--- src/rtl/shape_spring_engine.sv ---
// Shape-restoring spring-damper solver: one node force per handshake,
// negated force sum reported as the axle reaction after each solve.
//
// Ports:
//   clk_in, rst_in            clock, async active-high reset
//   start_in                  begin a solve (ignored while busy_out)
//   k_in, b_in                per-axis unsigned stiffness/damping [0]=x [1]=y
//   nodes, ideal_nodes        signed positions [axis][node]
//   velocities, axle_velocity signed velocities
//   force_*_out, force_ready_in   per-node force stream (valid/ready)
//   axle_force_x/y            saturated negated force sum
//   busy_out, done_out        solve in progress / final-result pulse
module shape_spring_engine #(
  parameter int NUM_NODES     = 10,
  parameter int CONSTANT_SIZE = 4,
  parameter int POSITION_SIZE = 8,
  parameter int VELOCITY_SIZE = 8,
  parameter int FORCE_SIZE    = 8,
  parameter int FRAC_BITS     = 0
) (
  input  logic clk_in,
  input  logic rst_in,
  input  logic start_in,
  input  logic [1:0][CONSTANT_SIZE-1:0] k_in,
  input  logic [1:0][CONSTANT_SIZE-1:0] b_in,
  input  logic [1:0][NUM_NODES-1:0][POSITION_SIZE-1:0] nodes,
  input  logic [1:0][NUM_NODES-1:0][POSITION_SIZE-1:0] ideal_nodes,
  input  logic [1:0][NUM_NODES-1:0][VELOCITY_SIZE-1:0] velocities,
  input  logic [1:0][VELOCITY_SIZE-1:0] axle_velocity,
  output logic signed [FORCE_SIZE-1:0] force_x_out,
  output logic signed [FORCE_SIZE-1:0] force_y_out,
  output logic [$clog2(NUM_NODES):0] force_idx_out,
  output logic force_valid_out,
  input  logic force_ready_in,
  output logic signed [FORCE_SIZE-1:0] axle_force_x,
  output logic signed [FORCE_SIZE-1:0] axle_force_y,
  output logic busy_out,
  output logic done_out
);

  localparam int IW = $clog2(NUM_NODES) + 1;
  localparam int SW = (NUM_NODES > 1) ? $clog2(NUM_NODES) : 1;
  localparam int AW = FORCE_SIZE + IW;
  localparam int DW = POSITION_SIZE + 1;
  localparam int VW = VELOCITY_SIZE + 1;
  localparam int KW = CONSTANT_SIZE + 1 + DW;
  localparam int BW = CONSTANT_SIZE + 1 + VW;
  localparam int RW = ((KW > BW) ? KW : BW) + 1;

  localparam logic signed [RW-1:0] RMAX = RW'((1 << (FORCE_SIZE-1)) - 1);
  localparam logic signed [RW-1:0] RMIN = ~RMAX;
  localparam logic signed [AW-1:0] AMAX = AW'((1 << (FORCE_SIZE-1)) - 1);
  localparam logic signed [AW-1:0] AMIN = ~AMAX;

  localparam logic [FORCE_SIZE-1:0] FPOS = {1'b0, {(FORCE_SIZE-1){1'b1}}};
  localparam logic [FORCE_SIZE-1:0] FNEG = {1'b1, {(FORCE_SIZE-1){1'b0}}};

  typedef enum logic [1:0] {S_IDLE, S_CALC, S_EMIT, S_DONE} state_t;

  function automatic logic signed [FORCE_SIZE-1:0] spring(
    input logic [CONSTANT_SIZE-1:0] k,
    input logic [CONSTANT_SIZE-1:0] b,
    input logic signed [POSITION_SIZE-1:0] pos,
    input logic signed [POSITION_SIZE-1:0] ideal,
    input logic signed [VELOCITY_SIZE-1:0] vel,
    input logic signed [VELOCITY_SIZE-1:0] av
  );
    logic signed [DW-1:0] d;
    logic signed [VW-1:0] rv;
    logic signed [KW-1:0] kd;
    logic signed [BW-1:0] bv;
    logic signed [RW-1:0] raw;
    d   = DW'(ideal) - DW'(pos);
    rv  = VW'(vel) - VW'(av);
    kd  = $signed({1'b0, k}) * d;
    bv  = $signed({1'b0, b}) * rv;
    raw = (RW'(kd) - RW'(bv)) >>> FRAC_BITS;
    if (raw > RMAX) return FPOS;
    if (raw < RMIN) return FNEG;
    return raw[FORCE_SIZE-1:0];
  endfunction

  function automatic logic signed [FORCE_SIZE-1:0] sat_acc(
    input logic signed [AW-1:0] v
  );
    if (v > AMAX) return FPOS;
    if (v < AMIN) return FNEG;
    return v[FORCE_SIZE-1:0];
  endfunction

  state_t state_q, state_d;
  logic [IW-1:0] idx_q, idx_d;
  logic [1:0][CONSTANT_SIZE-1:0] k_q, k_d, b_q, b_d;
  logic [1:0][VELOCITY_SIZE-1:0] av_q, av_d;
  logic signed [FORCE_SIZE-1:0] fx_q, fx_d, fy_q, fy_d;
  logic [IW-1:0] fidx_q, fidx_d;
  logic fvalid_q, fvalid_d;
  logic signed [AW-1:0] accx_q, accx_d, accy_q, accy_d;
  logic signed [AW-1:0] accx_nx, accy_nx;
  logic signed [FORCE_SIZE-1:0] axx_q, axx_d, axy_q, axy_d;
  logic busy_q, busy_d, done_q, done_d;
  logic [SW-1:0] sel;

  assign sel     = SW'(idx_q);
  assign accx_nx = accx_q - AW'(fx_q);
  assign accy_nx = accy_q - AW'(fy_q);

  always_comb begin
    state_d  = state_q;
    idx_d    = idx_q;
    k_d      = k_q;
    b_d      = b_q;
    av_d     = av_q;
    fx_d     = fx_q;
    fy_d     = fy_q;
    fidx_d   = fidx_q;
    fvalid_d = fvalid_q;
    accx_d   = accx_q;
    accy_d   = accy_q;
    axx_d    = axx_q;
    axy_d    = axy_q;
    busy_d   = busy_q;
    done_d   = 1'b0;
    unique case (state_q)
      S_IDLE: begin
        if (start_in) begin
          k_d     = k_in;
          b_d     = b_in;
          av_d    = axle_velocity;
          accx_d  = '0;
          accy_d  = '0;
          idx_d   = '0;
          busy_d  = 1'b1;
          state_d = S_CALC;
        end
      end
      S_CALC: begin
        fx_d = spring(k_q[0], b_q[0], nodes[0][sel],
                      ideal_nodes[0][sel], velocities[0][sel], av_q[0]);
        fy_d = spring(k_q[1], b_q[1], nodes[1][sel],
                      ideal_nodes[1][sel], velocities[1][sel], av_q[1]);
        fidx_d   = idx_q;
        fvalid_d = 1'b1;
        state_d  = S_EMIT;
      end
      S_EMIT: begin
        if (fvalid_q && force_ready_in) begin
          fvalid_d = 1'b0;
          accx_d   = accx_nx;
          accy_d   = accy_nx;
          if (idx_q == IW'(NUM_NODES - 1)) begin
            // Publish on entry so the result is final while done_out is high.
            axx_d   = sat_acc(accx_nx);
            axy_d   = sat_acc(accy_nx);
            done_d  = 1'b1;
            state_d = S_DONE;
          end else begin
            idx_d   = idx_q + IW'(1);
            state_d = S_CALC;
          end
        end
      end
      S_DONE: begin
        busy_d  = 1'b0;
        state_d = S_IDLE;
      end
      default: state_d = S_IDLE;
    endcase
  end

  always_ff @(posedge clk_in or posedge rst_in) begin
    if (rst_in) begin
      state_q  <= S_IDLE;
      idx_q    <= '0;
      k_q      <= '0;
      b_q      <= '0;
      av_q     <= '0;
      fx_q     <= '0;
      fy_q     <= '0;
      fidx_q   <= '0;
      fvalid_q <= 1'b0;
      accx_q   <= '0;
      accy_q   <= '0;
      axx_q    <= '0;
      axy_q    <= '0;
      busy_q   <= 1'b0;
      done_q   <= 1'b0;
    end else begin
      state_q  <= state_d;
      idx_q    <= idx_d;
      k_q      <= k_d;
      b_q      <= b_d;
      av_q     <= av_d;
      fx_q     <= fx_d;
      fy_q     <= fy_d;
      fidx_q   <= fidx_d;
      fvalid_q <= fvalid_d;
      accx_q   <= accx_d;
      accy_q   <= accy_d;
      axx_q    <= axx_d;
      axy_q    <= axy_d;
      busy_q   <= busy_d;
      done_q   <= done_d;
    end
  end

  assign force_x_out     = fx_q;
  assign force_y_out     = fy_q;
  assign force_idx_out   = fidx_q;
  assign force_valid_out = fvalid_q;
  assign axle_force_x    = axx_q;
  assign axle_force_y    = axy_q;
  assign busy_out        = busy_q;
  assign done_out        = done_q;

endmodule

--- config.mk ---
export PLATFORM = ihp-sg13g2
export DESIGN_NAME = shape_spring_engine
export DESIGN_NICKNAME = d
export VERILOG_FILES = /design/src/rtl/shape_spring_engine.sv
export SDC_FILE = /design/constraint.sdc
export NUM_CORES = 1
export LEC_CHECK = 0
export BUFFER_PORTS_ARGS = -buffer_cell sg13g2_buf_2
export CAP_MARGIN = 40
export CORE_ASPECT_RATIO = 1.2
export CORE_MARGIN = 24
export CORE_UTILIZATION = 30
export CTS_BUF_LIST = sg13g2_buf_4
export CTS_CLUSTER_DIAMETER = 60
export CTS_CLUSTER_SIZE = 6
export DETAILED_ROUTE_END_ITERATION = 8
export GPL_TIMING_DRIVEN = 0
export PLACE_DENSITY = 0.46
export REMOVE_ABC_BUFFERS = 1
export SYNTH_ARGS = -nofsm -noshare
export SYNTH_HDL_FRONTEND = slang
export SYNTH_SLANG_ARGS = --single-unit
--- constraint.sdc ---
create_clock -name clk_in -period 7.3 [get_ports clk_in]
set_clock_uncertainty 0.2 [all_clocks]
set_input_delay 0 -clock clk_in [delete_from_list [all_inputs] [get_ports clk_in]]
set_output_delay 0 -clock clk_in [all_outputs]
set_load 0.05 [all_outputs]
# [Yosys cells after proc, flatten, opt, wreduce, memory -nomap -nowiden]
# Index checks and enable logic that the tools add are counted.
[totals] reg_bits=105 inputBits=516 output_inout_bits=40 wordCells=135
[classes] add_sub_neg=9 mul=4 magnitude_cmp=9 eq_ne=7 mux=76 reduce_logical=12
[ops] cell="$bmux 8 s4" count=6
[ops] cell="$mux 8" count=22
[ops] cell="$mul 5x9->14" count=4
[ops] cell="$pmux 13 s2" count=2
[ops] cell="$mux 13" count=3
[ops] cell="$sub 8x8->9" count=4
[ops] cell="$mux 1" count=33
[ops] cell="$gt 15x8->1 const B" count=2
[ops] cell="$lt 15x8->1 const B" count=2
[ops] cell="$sub 14x14->15" count=2
[ops] cell="$gt 13x8->1 const B" count=2
[ops] cell="$lt 13x8->1 const B" count=2
[ops] cell="$sub 13x8->13" count=2
[ops] cell="$mux 5" count=3
[ops] cell="$pmux 5 s2" count=1
[ops] cell="$pmux 2 s4" count=1
[ops] cell="$reduce_and 2->1" count=4
[ops] cell="$mux 2" count=3
[ops] cell="$ne 2x2->1 const B" count=3
[ops] cell="$reduce_and 3->1" count=2
[ops] cell="$reduce_bool 2->1" count=3
[ops] cell="$add 5x1->5 const B" count=1
[ops] cell="$eq 5x4->1 const B" count=1
[ops] cell="$lt 4x5->1 const B" count=1
[ops] cell="other kinds (6)" count=8

# [Logic depth before layout (Yosys ltp)]
# Gate-level depths: netlist of the first run.
[depth] word_depth=12 depth_mapped=39 mapped_depth_nobuf=24

# [Worst setup path before layout of the first run]
# Ideal clock, no wire load.
[synth_path] path_kind="register -> register" from="register idx_q[0]" to="register fy_q[0], in the netlist force_y_out[0]" setup_ns=0.127 t_arrival_ns=4.265 required_time_ns=6.973 path_slack_ns=2.709 path_stages_with_launch=36 n_path_buf=11 synth_period_minus_slack_ns=4.591 cell_sequence="dfrbpq_1 -> buf_16 -> buf_16 -> buf_16 -> buf_16 -> mux4_1 -> nor2_2 -> or4_1 -> a221oi_1 -> buf_4 -> o21ai_1 -> buf_4 -> a221oi_1 -> buf_2 -> o21ai_1 -> buf_2 -> a21o_1 -> buf_2 -> a21o_1 -> a221oi_1 -> nand2_1 -> xnor2_1 -> xnor2_1 -> xnor2_1 -> xor2_1 -> xnor2_1 -> and2_1 -> buf_2 -> nor3_1 -> a21o_1 -> nor4_2 -> mux2_1 -> a221oi_1 -> buf_2 -> o21ai_1 -> a22oi_1"
[synth_via] elab_chain_cells=11 elab_cells_between_ends=21 cone_classes="3 x add/sub; 2 x mul; 2 x order compare; 14 x mux"
[synth_lines] item="start, declared" line_no="92" source="logic [IW-1:0] idx_q, idx_d;"
[synth_lines] item="start signal, assigned" line_no="190" source="idx_q <= idx_d;"
[synth_lines] item="$bmux 8 s4, on equally long branches" line_no="141, 140"
[synth_lines] item="$mux 8, on equally long branches" line_no="141, 140"
[synth_lines] item="$sub 8x8->9, on equally long branches" line_no="73, 74"
[synth_lines] item="$mul 5x9->14, on equally long branches" line_no="75, 76"
[synth_lines] item="$sub 14x14->15 *" line_no="77" source="raw = (RW'(kd) - RW'(bv)) >>> FRAC_BITS;"
[synth_lines] item="$lt 15x8->1" line_no="79" source="if (raw < RMIN) return FNEG;"
[synth_lines] item="$mux 1 (2 in series)" line_no="79"
[synth_lines] item="$mux 1" line_no="124" source="unique case (state_q)"
[synth_lines] item="$mux 8" line_no="80" source="return raw[FORCE_SIZE-1:0];"
[synth_lines] item="$mux 8 *" line_no="79"
[synth_lines] item="end signal, assigned" line_no="195" source="fy_q <= fy_d;"
[synth_lines] item="end, declared" line_no="95" source="logic signed [FORCE_SIZE-1:0] fx_q, fx_d, fy_q, fy_d;"
# Mark *: on every way between the ends. The rest lies on a longest branch, timed or not. The select of a mux whose other input is x is not followed.
# A chain may end at the register's enable or synchronous reset.

# [Worst setup path after layout of the first run]
[layout_path] from="register idx_q[1]" to="register fy_q[1], in the netlist force_y_out[1]"
# Same word-level chain as after synthesis.

==> summary.md, run 1 <==
| Metric | Value |
|---|---|
| Master cell of the clock root buffer | `sg13g2_buf_4` |
| Maximum fanout along the worst path | `8` |
| Setup_tns | `0 ns` |
| H-tree level count | `4` |
| Critical path's largest stage delay | `0.31 ns` |
| Number of detailed-route iterations in the first pass | `5` |
| Initial core utilization | `30.4%` |
| Number of violations of the max-capacitance limit | `0` |
| Wire length of the first global-routing pass | `203 mm` |
| Syn avg cell area | `12.1 um^2` |
| RSZ-0062 raised after global routing | `no` |
| Routed wire per std cell | `36.3 um` |
| Max clock buf depth | `2` |
| CP Buf/Inv Count | `13` |
| TritonCTS buffer count | `17` |
| Sequential area share after synthesis | `12.5%` |
| Count of state elements after synthesis | `105` |
| Complex-gate fraction of the synthesized area | `20.6%` |
| Crit. End Element | `register` |
| Yosys Warn Count | `1` |
| Endpoint of the worst setup timing path | `force_y_out[1]` |
| Number of hold violations in the final report | `0` |
| DIE HEIGHT | `454 um` |
| CORE AREA | `135,000 um^2` |
| Final critical delay including setup and external delays | `6.75 ns` |
| Setup Slack @ Placement | `-1.58 ns` |
| Count of different cell masters after synthesis | `42` |
| Post-detailed-route count of antenna-violating nets | `0` |
| Launch instance of the worst min-delay path | `force_idx_out[2]` |
| Portion of netlist area occupied by mux cells | `13.8%` |
| Via-to-Cell Ratio | `6.53` |
| Worst Path Required | `7.34 ns` |
| Remaining DRCs | `0` |
| Crit Path Category | `register to register` |
| Cell type contributing the most total cell area after synthesis | `sg13g2_dfrbpq_1` |
| Max stage delay cell, worst path | `sg13g2_a221oi_1` |
| Main combinational cell family by area after synthesis | `simple AND/OR/NAND/NOR gates` |
| Setup violation total in the final timing report | `0` |
| Family with the most delay on the worst path | `buffers and inverters` |
| Dominant synthesized flop cell | `sg13g2_dfrbpq_1` |
| Final worst-path cycle share | `92.4%` |
| Ranking of synthesized cells by area | `sg13g2_dfrbpq_1 (12%), sg13g2_mux2_1 (8.9%), sg13g2_xnor2_1 (7.1%)` |
| Die X-Extent | `386 um` |
| Area added between synthesis and finish | `10.6%` |
| Area enclosed by the die boundary | `175,000 um^2` |
| Xor-xnor portion of the synthesized cell area | `9.83%` |
| Share of the synthesized area in the top cell type | `12.5%` |
| Initial antenna violation count | `2` |
| Mapped Cells | `3,404` |
| Area share of and/or/nand/nor cells after synthesis | `30.5%` |
| CTS tree | `done` |
| Remaining max-slew budget at the tightest pin | `73.4%` |
| Routability congestion estimate from global placement | `0.666` |
| Well Taps | `0` |
| Actual slew at the worst max-slew pin | `0.667 ns` |
| CP dominant cell by count | `sg13g2_buf_2` |
| Via count | `25.9k` |
| Post-detailed-placement half-perimeter wirelength | `124 mm` |
| Crit path arrival time | `6.79 ns` |
| Violation count after the first detailed-route iteration | `1,414` |
| Min-Delay Path Class | `register to register` |
| Final core utilization | `33.7%` |
| R2R Path End | `force_y_out[1]` |
| Layout net count | `4,474` |
| Number of slew-limit violations in the final report | `0` |
| Number of top-level design ports | `556` |
| Num Clock Sinks | `105` |
| Wire length after detailed routing | `144 mm` |
| Pins over their fanout limit | `1` |
| Number of cells on the worst reg-to-reg path | `37` |
| Clk Latency, worst-skew pair | `0.40 ns` |
| Result of the run | `finished with violations` |
| Largest net degree at the start of global routing | `17` |
| Vias in the first global route | `26.2k` |
| Overall track demand over capacity in global routing | `10.3%` |
| Fraction of final layout cells sized beyond drive strength 1 | `17.1%` |
| Std-Cell Rows | `106` |
| Slack of the worst reg-to-reg path | `0.55 ns` |
| Leftover overflow at the end of global routing | `0` |
| Critical Path Stages | `37` |
| Achievable Freq | `148 MHz` |
| Clock transition at the register clock pins on the worst setup and hold paths after CTS | `0.06 ns` |
| Worst Slack Setup Final | `0.553 ns` |
| Violations in the final reports | `fanout limit` |
| Worst hold slack | `0.0905 ns` |
| Origin of the critical flop-to-flop path | `idx_q[1]` |
| Post-synthesis instance area | `41,200 um^2` |
| Critical Path Start Type | `register` |
| Launch point of the critical path | `idx_q[1]` |
| PortBufs | `555` |
==> final cells by class <==
type                       count  area, um^2
fill                        9423       89800
multi-input combinational   2759       30800
timing repair buffer         953        8650
sequential                   105        5150
inverter                     122         673
clock buffer                  17         247
clock inverter                 7        38.1
antenna                        2        10.9
==> kinds of logic (layout without fill, tap and decap cells) <==
family / count (synthesis) / count (layout)
other: 0 / 2
AOI/OAI and AO/OA: 807 / 807
and+or+nand+nor: 1413 / 1413
xor gates and xnor gates: 279 / 279
buffers and inverters: 540 / 1099
muxes: 260 / 260
DFF: 105 / 105
==> placed cells by master (no fill, tap or decap), drive strengths merged, types with 100 or more instances in the layout <==
master / synthesis / layout
a21o: 100 / 100
a21oi: 199 / 199
a22oi: 127 / 127
buf: 418 / 903
dfrbpq: 105 / 105
inv: 122 / 129
mux2: 213 / 213
nand2: 360 / 360
nand3: 134 / 134
nor2: 311 / 311
o21ai: 293 / 293
xnor2: 201 / 201
==> worst register-to-register path: cells and delay by family, from the launching register on <==
family | cells | stage delay, ns
compound gates | 12 | 1.84
xor+xnor | 4 | 0.67
simple gates | 8 | 1.23
flops | 1 | 0.26
buf+inv | 13 | 2.43
==> worst min path at each step <==
| stage | endpoint | slack, ns | cells after the start |
|---|---|---|---|
| detailed placement | av_q[10] | -0.04 | 3 |
| global route | state_q[1] | 0.03 | 5 |
| floorplan | av_q[0] | -0.10 | 2 |
| CTS | state_q[1] | 0.03 | 5 |
| finish | force_idx_out[2] | 0.09 | 2 |
| global placement | b_q[0] | -0.04 | 3 |
==> Yosys cell counts (89+ instances only) <==
cell type / count
sg13g2_a22oi_1: 127
sg13g2_a21o_1: 98
sg13g2_inv_1: 119
sg13g2_nor3_1: 91
sg13g2_o21ai_1: 293
sg13g2_nor2_1: 304
sg13g2_a21oi_1: 183
sg13g2_and2_1: 89
sg13g2_mux2_1: 202
sg13g2_xnor2_1: 201
sg13g2_nand3_1: 134
sg13g2_nand2_1: 355
sg13g2_buf_2: 92
sg13g2_dfrbpq_1: 105
sg13g2_buf_1: 218
==> sequential cells by signal (all words and copies together) (netlist names) <==
| signal | flops |
|---|---|
| accy_q | 13 |
| accx_q | 13 |
| axle_force_y | 8 |
| state_q | 2 |
| busy_out | 1 |
| axle_force_x | 8 |
| b_q | 8 |
| force_idx_out | 5 |
| done_out | 1 |
| force_x_out | 8 |
| av_q | 16 |
| idx_q | 5 |
| force_y_out | 8 |
| k_q | 8 |
| force_valid_out | 1 |
==> metrics by stage <==
stage          area (um^2)  std cells
4_1_cts              45300       3939
5_1_grt              45600       3963
2_1_floorplan        36600       2986
3_5_place_dp         43700       3833
3_3_place_gp         41600       3541
6_report             45600       3965
==> per-layer routing <==
layer	global-route usage, %	vias to the layer above	routed length (um)
Metal1	-	13119	-
Metal2	23.4	12201	69100
Metal3	18.3	552	70600
Metal4	0.0379	12	4100
Metal5	0	-	84
==> what timing repair did <==
action                                  in CTS  in global routing
setup buffers                               15                 26
hold buffers                                67                  0
pin swaps                                    9                 13
endpoints found under the setup margin      16                 16
resized for setup                           11                 19
hold endpoints to repair                    48                  0
Power of run 1 is not shown: default switching activity piles up to over one toggle a cycle in this logic, so the estimate is an artifact.
==> inputs of run 2 (changes only) <==
ABC_AREA = 1   (was not set)
CAP_MARGIN = 5   (was 40)
PLACE_DENSITY = 0.48   (was 0.46)
SKIP_CTS_REPAIR_TIMING = 1   (was not set)
==> summary.md, run 2 <==
| Metric | Value |
|---|---|
| Pins over their fanout limit | `1 (unchanged)` |
| Sequential area share after synthesis | `15.6% (was 12.5%)` |
| Complex-gate fraction of the synthesized area | `12.3% (was 20.6%)` |
| Max reg flops | `16 (unchanged)` |
| Final worst-path cycle share | `83.5% (was 92.4%)` |
| Result of the run | `finished with violations (unchanged)` |
| Actual slew at the worst max-slew pin | `0.456 ns (was 0.667 ns)` |
| Leading registers by flop count | `av_q x16, accx_q x13, accy_q x13 (unchanged)` |
| Area share of and/or/nand/nor cells after synthesis | `44.4% (was 30.5%)` |
| Critical Path Start Type | `register (unchanged)` |
| Maximum fanout along the worst path | `8 (unchanged)` |
| Setup_tns | `0 ns (unchanged)` |
| Min-Delay Path Class | `input pin to register (was register to register)` |
| R2R Path End | `force_y_out[0] (was force_y_out[1])` |
| Ranking of synthesized cells by area | `sg13g2_dfrbpq_1 (16%), sg13g2_nand3_1 (12%), sg13g2_nand2_1 (11%) (was sg13g2_dfrbpq_1 (12%), sg13g2_mux2_1 (8.9%), sg13g2_xnor2_1 (7.1%))` |
| Cell type contributing the most total cell area after synthesis | `sg13g2_dfrbpq_1 (unchanged)` |
| Main combinational cell family by area after synthesis | `simple AND/OR/NAND/NOR gates (unchanged)` |
| Well Taps | `0 (unchanged)` |
| Initial core utilization | `30.4% (about the same)` |
| Clk Latency, worst-skew pair | `0.33 ns (was 0.40 ns)` |
| Syn avg cell area | `11.0 um^2 (was 12.1 um^2)` |
| Violation count after the first detailed-route iteration | `1,043 (was 1,414)` |
| Metal4 routed WL | `2.84 mm (was 4.10 mm)` |
| Leading cell type in the layout, fill and taps excluded | `sg13g2_buf_2 (unchanged)` |
| Overall track demand over capacity in global routing | `9.37% (was 10.3%)` |
| Share of the synthesized area in the top cell type | `15.6% (was 12.5%)` |
| Wire length of the first global-routing pass | `152 mm (was 203 mm)` |
| Critical path's largest stage delay | `0.38 ns (was 0.31 ns)` |
| Area enclosed by the die boundary | `144,000 um^2 (was 175,000 um^2)` |
| Register bank with the most flops | `av_q (unchanged)` |
| Most used cells in the layout excluding fill and tap cells | `sg13g2_buf_2 (555), sg13g2_nand2_1 (496), sg13g2_nand3_1 (453), sg13g2_inv_1 (301), sg13g2_nand2b_1 (238) (was sg13g2_buf_2 (583), sg13g2_nand2_1 (354), sg13g2_nor2_1 (303), sg13g2_buf_1 (297), sg13g2_o21ai_1 (293))` |
| RSZ-0062 raised after global routing | `no (unchanged)` |
| Dominant synthesized flop cell | `sg13g2_dfrbpq_1 (unchanged)` |
| Number of antenna cells inserted | `0 (was 2)` |
| Leftover overflow at the end of global routing | `0 (unchanged)` |
| Fill cell instance count of the final layout | `7,703 (was 9,423)` |
| Post-detailed-route count of antenna-violating nets | `0 (unchanged)` |
| Violations in the final reports | `fanout limit (unchanged)` |
| Largest net degree at the start of global routing | `17 (unchanged)` |
| Max stage delay cell, worst path | `sg13g2_o21ai_1 (was sg13g2_a221oi_1)` |
| Number of stages on the worst hold path | `4 (was 2)` |
| Mapped Cells | `3,001 (was 3,404)` |
| Family with the most delay on the worst path | `simple AND/OR/NAND/NOR gates (was buffers and inverters)` |
| Area added between synthesis and finish | `14.4% (was 10.6%)` |
| Top cells by count, synth | `sg13g2_nand2_1 (496), sg13g2_nand3_1 (453), sg13g2_inv_1 (294) (was sg13g2_nand2_1 (355), sg13g2_nor2_1 (304), sg13g2_o21ai_1 (293))` |
| Post-synthesis instance area | `33,000 um^2 (was 41,200 um^2)` |
| Final critical delay including setup and external delays | `6.09 ns (was 6.75 ns)` |
| Fraction of final layout cells sized beyond drive strength 1 | `22.2% (was 17.1%)` |
| Remaining DRCs | `0 (unchanged)` |
| Crit path arrival time | `6.10 ns (was 6.79 ns)` |
| Initial antenna violation count | `0 (was 2)` |
| Number of detailed-route iterations in the first pass | `4 (was 5)` |
| Vias in the first global route | `21.4k (was 26.2k)` |
| Wire length after detailed routing | `107 mm (was 144 mm)` |
| Number of slew-limit violations in the final report | `0 (unchanged)` |
| Crit Path Category | `register to register (unchanged)` |
| Most common cell in the synthesized netlist | `sg13g2_nand2_1 (unchanged)` |
| Clock transition at the register clock pins on the worst setup and hold paths after CTS | `0.06 ns (about the same)` |
| Master cell of the clock root buffer | `sg13g2_buf_4 (unchanged)` |
| CP Buf/Inv Count | `10 (was 13)` |
| PortBufs | `555 (unchanged)` |
| Xor-xnor portion of the synthesized cell area | `13.0% (was 9.83%)` |
| Post-route Metal2 wirelength | `48.6 mm (was 69.1 mm)` |
| Routability congestion estimate from global placement | `0.636 (was 0.666)` |
| Yosys Warn Count | `1 (unchanged)` |
| Launch instance of the worst min-delay path | `axle_velocity[3] (was force_idx_out[2])` |
| DIE HEIGHT | `412 um (was 454 um)` |
| Max clock buf depth | `2 (unchanged)` |
| Count of state elements after synthesis | `105 (unchanged)` |
| DR top layer | `Metal5 (unchanged)` |
| Number of hold violations in the final report | `0 (unchanged)` |
| Number of cells on the worst reg-to-reg path | `42 (was 37)` |
| Slack of the worst reg-to-reg path | `1.21 ns (was 0.55 ns)` |
| Portion of netlist area occupied by mux cells | `0.659% (was 13.8%)` |
| Setup violation total in the final timing report | `0 (unchanged)` |
| Std-Cell Rows | `95 (was 106)` |
| Layout net count | `4,189 (was 4,474)` |
| Count of different cell masters after synthesis | `38 (was 42)` |
| CORE AREA | `109,000 um^2 (was 135,000 um^2)` |
| Worst hold slack | `0.0404 ns (was 0.0905 ns)` |
| Number of violations of the max-capacitance limit | `0 (unchanged)` |
| CTS tree | `done (unchanged)` |
| H-tree level count | `4 (unchanged)` |
| DR WL Metal3 | `55.4 mm (was 70.6 mm)` |
| Remaining max-slew budget at the tightest pin | `81.8% (was 73.4%)` |
| Number of top-level design ports | `556 (unchanged)` |
| Post-detailed-placement half-perimeter wirelength | `93.8 mm (was 124 mm)` |
| Via-to-Cell Ratio | `5.64 (was 6.53)` |
| Origin of the critical flop-to-flop path | `idx_q[3] (was idx_q[1])` |
| Crit. End Element | `register (unchanged)` |
| Final core utilization | `34.8% (was 33.7%)` |
| Die X-Extent | `351 um (was 386 um)` |
| Endpoint, Worst Hold | `av_q[3] (was force_idx_out[2])` |
| Via count | `20.7k (was 25.9k)` |
| Achievable Freq | `164 MHz (was 148 MHz)` |
| Num Clock Sinks | `105 (unchanged)` |
| Worst Path Required | `7.30 ns (was 7.34 ns)` |
| Routed wire per std cell | `29.0 um (was 36.3 um)` |
| TritonCTS buffer count | `17 (unchanged)` |
==> run 2: changes by cell type after synthesis, moves of 159 or more <==
| cell | delta |
|---|---|
| sg13g2_buf_1 | -171 |
| sg13g2_inv_1 | +175 |
| sg13g2_mux2_1 | -190 |
| sg13g2_nand2_2 | +159 |
| sg13g2_nand2b_1 | +166 |
| sg13g2_nand3_1 | +319 |
| sg13g2_o21ai_1 | -164 |
==> run 2: how the worst max path moves through the flow <==
stage	from	to	slack, ns	depth (start not counted)
floorplan	idx_q[0]	force_y_out[0]	0.40	38
global placement	idx_q[0]	force_x_out[5]	-2.62	37
detailed placement	idx_q[3]	force_y_out[0]	1.13	42
CTS	idx_q[3]	force_y_out[0]	1.09	42
global route	idx_q[3]	force_y_out[0]	0.46	43
finish	idx_q[3]	force_y_out[0]	1.21	42
==> run 2: metrics by stage <==
| step | setup WS (ns) | area (um^2) | cells |
|---|---|---|---|
| after CTS | 1.09 | 37000 | 3630 |
| after floorplan | 0.396 | 30200 | 2846 |
| final | 1.21 | 37800 | 3678 |
| after global routing | 0.462 | 37800 | 3678 |
| after global placement | -2.62 | 35200 | 3401 |
| after detailed placement | 1.13 | 36700 | 3606 |
==> run 2: layout make-up <==
class	instances	area (um^2)	area share, %
Clock buffer	17	247	0.653
Clock inverter	7	38.1	0.101
Inverter	316	1830	4.83
Multi-Input combinational cell	2425	23200	61.5
Sequential cell	105	5140	13.6
Timing Repair Buffer	808	7310	19.3
==> run 2: cells by family (layout without fill, tap and decap cells) <==
group | count (synthesis) | after routing
flip-flops | 105 | 105
AND/OR/NAND/NOR | 1703 | 1703
buffers and inverters | 471 | 1148
AO/OA/AOI/OAI | 415 | 415
XOR/XNOR | 295 | 295
multiplexers | 12 | 12
==> run 2: routing by layer <==
layer	global-route usage [%]	vias up
Metal5	0	-
Metal4	0.185	2
Metal3	17.9	326
Metal2	19.5	9386
Metal1	-	11025
==> run 2: worst register-to-register path: cells and delay by family (launching register included) <==
kind	cells	stage delay [ns]
DFF	1	0.20
xor gates and xnor gates	4	0.62
AOI/OAI and AO/OA	7	1.15
buffers and inverters	10	1.77
and+or+nand+nor	21	2.03
Power of run 2 is left out for the same reason.
==> inputs of run 3 (changes only) <==
ABC_AREA = 0   (was 1)
clock period = 5.2 ns   (was 7.3 ns; I/O delays follow)
==> summary.md, run 3 (synthesis gave the netlist of run 1 again) <==
| Metric | Value |
|---|---|
| Number of detailed-route iterations in the first pass | `5 (was 4)` |
| Routability congestion estimate from global placement | `0.665 (was 0.636)` |
| TritonCTS buffer count | `17 (unchanged)` |
| Crit. End Element | `register (unchanged)` |
| Register bank with the most flops | `av_q (unchanged)` |
| Number of violations of the max-capacitance limit | `0 (unchanged)` |
| CP dominant cell by count | `sg13g2_buf_2` |
| Remaining max-slew budget at the tightest pin | `77.2% (was 81.8%)` |
| Std-Cell Rows | `106 (was 95)` |
| Area enclosed by the die boundary | `175,000 um^2 (was 144,000 um^2)` |
| Family with the most delay on the worst path | `buffers and inverters (was simple AND/OR/NAND/NOR gates)` |
| CTS tree | `done (unchanged)` |
| Critical Path Start Type | `register (unchanged)` |
| Number of top-level design ports | `556 (unchanged)` |
| Leftover overflow at the end of global routing | `0 (unchanged)` |
| Well Taps | `0 (unchanged)` |
| Remaining DRCs | `0 (unchanged)` |
| Pins over their fanout limit | `1 (unchanged)` |
| Via-to-Cell Ratio | `6.37 (was 5.64)` |
| Number of antenna cells inserted | `0 (unchanged)` |
| Routed wire per std cell | `34.7 um (was 29.0 um)` |
| Final worst-path cycle share | `102% (was 83.5%)` |
| Post-detailed-placement half-perimeter wirelength | `125 mm (was 93.8 mm)` |
| Violations in the final reports | `fanout limit, setup timing (was fanout limit)` |
| Final standard cell area without fillers | `49,800 um^2 (was 37,800 um^2)` |
| Cell Area, Placed | `43,700 um^2 (was 36,700 um^2)` |
| Wire length after detailed routing | `148 mm (was 107 mm)` |
| DR top layer | `Metal5 (unchanged)` |
| Maximum fanout along the worst path | `8 (unchanged)` |
| Initial antenna violation count | `1 (was 0)` |
| Setup_tns | `-0.805 ns (was 0 ns)` |
| DR WL Metal3 | `71.9 mm (was 55.4 mm)` |
| Master cell of the clock root buffer | `sg13g2_buf_4 (unchanged)` |
| CP Buf/Inv Count | `16 (was 10)` |
| Initial core utilization | `30.4% (about the same)` |
| Die X-Extent | `386 um (was 351 um)` |
| Worst Path Required | `5.25 ns (was 7.30 ns)` |
| Fraction of final layout cells sized beyond drive strength 1 | `21.6% (was 22.2%)` |
| Layout net count | `4,776 (was 4,189)` |
| Max clock buf depth | `2 (unchanged)` |
| Wire length of the first global-routing pass | `203 mm (was 152 mm)` |
| Worst Slack Setup Final | `-0.0878 ns (was 1.21 ns)` |
| Leading registers by flop count | `av_q x16, accx_q x13, accy_q x13 (unchanged)` |
| Clk Latency, worst-skew pair | `0.39 ns (was 0.33 ns)` |
| Setup violation total in the final timing report | `14 (was 0)` |
| Final core utilization | `36.8% (was 34.8%)` |
| Post-detailed-route count of antenna-violating nets | `0 (unchanged)` |
| Vias in the first global route | `25.7k (was 21.4k)` |
| DIE HEIGHT | `454 um (was 412 um)` |
| Max stage delay cell, worst path | `sg13g2_or3_2 (was sg13g2_o21ai_1)` |
| Metal4 routed WL | `4.71 mm (was 2.84 mm)` |
| H-tree level count | `4 (unchanged)` |
| Post-route non-filler standard cell count | `4,265 (was 3,678)` |
| Number of slew-limit violations in the final report | `0 (unchanged)` |
| Most used cells in the layout excluding fill and tap cells | `sg13g2_buf_2 (652), sg13g2_buf_1 (437), sg13g2_nand2_1 (340), sg13g2_o21ai_1 (293), sg13g2_nor2_1 (290) (was sg13g2_buf_2 (555), sg13g2_nand2_1 (496), sg13g2_nand3_1 (453), sg13g2_inv_1 (301), sg13g2_nand2b_1 (238))` |
| Max reg flops | `16 (unchanged)` |
| Area added between synthesis and finish | `20.8% (was 14.4%)` |
| CORE AREA | `135,000 um^2 (was 109,000 um^2)` |
| Overall track demand over capacity in global routing | `10.3% (was 9.37%)` |
| Leading cell type in the layout, fill and taps excluded | `sg13g2_buf_2 (unchanged)` |
| Largest net degree at the start of global routing | `17 (unchanged)` |
| Actual slew at the worst max-slew pin | `0.572 ns (was 0.456 ns)` |
| Final critical delay including setup and external delays | `5.29 ns (was 6.09 ns)` |
| Result of the run | `finished with violations (unchanged)` |
| Via count | `27.2k (was 20.7k)` |
| Clock transition at the register clock pins on the worst setup and hold paths after CTS | `0.06 ns (about the same)` |
| Crit path arrival time | `5.34 ns (was 6.10 ns)` |
| RSZ-0062 raised after global routing | `yes (was no)` |
| Min-Delay Path Class | `register to register (was input pin to register)` |
| Critical path's largest stage delay | `0.24 ns (was 0.38 ns)` |
| PortBufs | `555 (unchanged)` |
| Achievable Freq | `189 MHz (was 164 MHz)` |
| Post-route Metal2 wirelength | `71.6 mm (was 48.6 mm)` |
| Number of hold violations in the final report | `0 (unchanged)` |
| Violation count after the first detailed-route iteration | `1,708 (was 1,043)` |
| Crit Path Category | `register to register (unchanged)` |
| Num Clock Sinks | `105 (unchanged)` |
| Cell Count Post-Placement | `3,835 (was 3,606)` |
[run 3: cell count changes in the layout (fill, tap and decap cells not counted), sizes merged, moves of 85 or more]
cell	previous run	this run
buf	777	1201
nand2	660	360
nor2	187	311
nand3	453	134
mux2	12	213
a221oi	3	88
a21o	10	100
o21ai	129	293
inv	323	129
nand2b	248	72
[run 3: worst min-delay path: stages, from the launching register on]
cell,delay [ns]
sg13g2_dfrbpq_1,0.19
sg13g2_nand2_1,0.04
sg13g2_o21ai_1,0.04
[run 3: per-stage QoR]
stage                     hold WS, ns  setup slack [ns]
after floorplan                -0.104             -3.22
after global placement        -0.0377             -6.29
after detailed placement      -0.0336             -3.10
after CTS                      -0.482             -3.13
after global routing           0.0482            -0.428
final                          0.0931           -0.0878
[run 3: final cells by class]
| type | instances | area [um^2] |
|---|---|---|
| Clock buffer | 17 | 247 |
| Clock inverter | 7 | 38.1 |
| Fill cell | 9245 | 85600 |
| Inverter | 122 | 686 |
| Multi-Input combinational cell | 2759 | 31200 |
| Sequential cell | 105 | 5150 |
| Timing Repair Buffer | 1255 | 12500 |
[run 3: final timing paths]
path | start | end | slack [ns] | depth (start not counted)
hold / removal | axle_force_x[7] | axle_force_x[7] | 0.09 | 2
setup reg to reg | idx_q[0] | force_y_out[4] | -0.09 | 39
hold reg to reg | axle_force_x[7] | axle_force_x[7] | 0.09 | 2
min in group asynchronous | rst_in | b_q[3] | 0.19 | 4
setup / recovery | idx_q[0] | force_y_out[4] | -0.09 | 39
max in group asynchronous | rst_in | accx_q[6] | 3.95 | 6
[run 3: layer usage]
| layer | GRT usage, % | up-vias |
|---|---|---|
| Metal5 | 0 | - |
| Metal4 | 0.102 | 4 |
| Metal2 | 23.2 | 12776 |
| Metal3 | 18.3 | 669 |
| Metal1 | - | 13738 |
Power of run 3 is left out for the same reason.
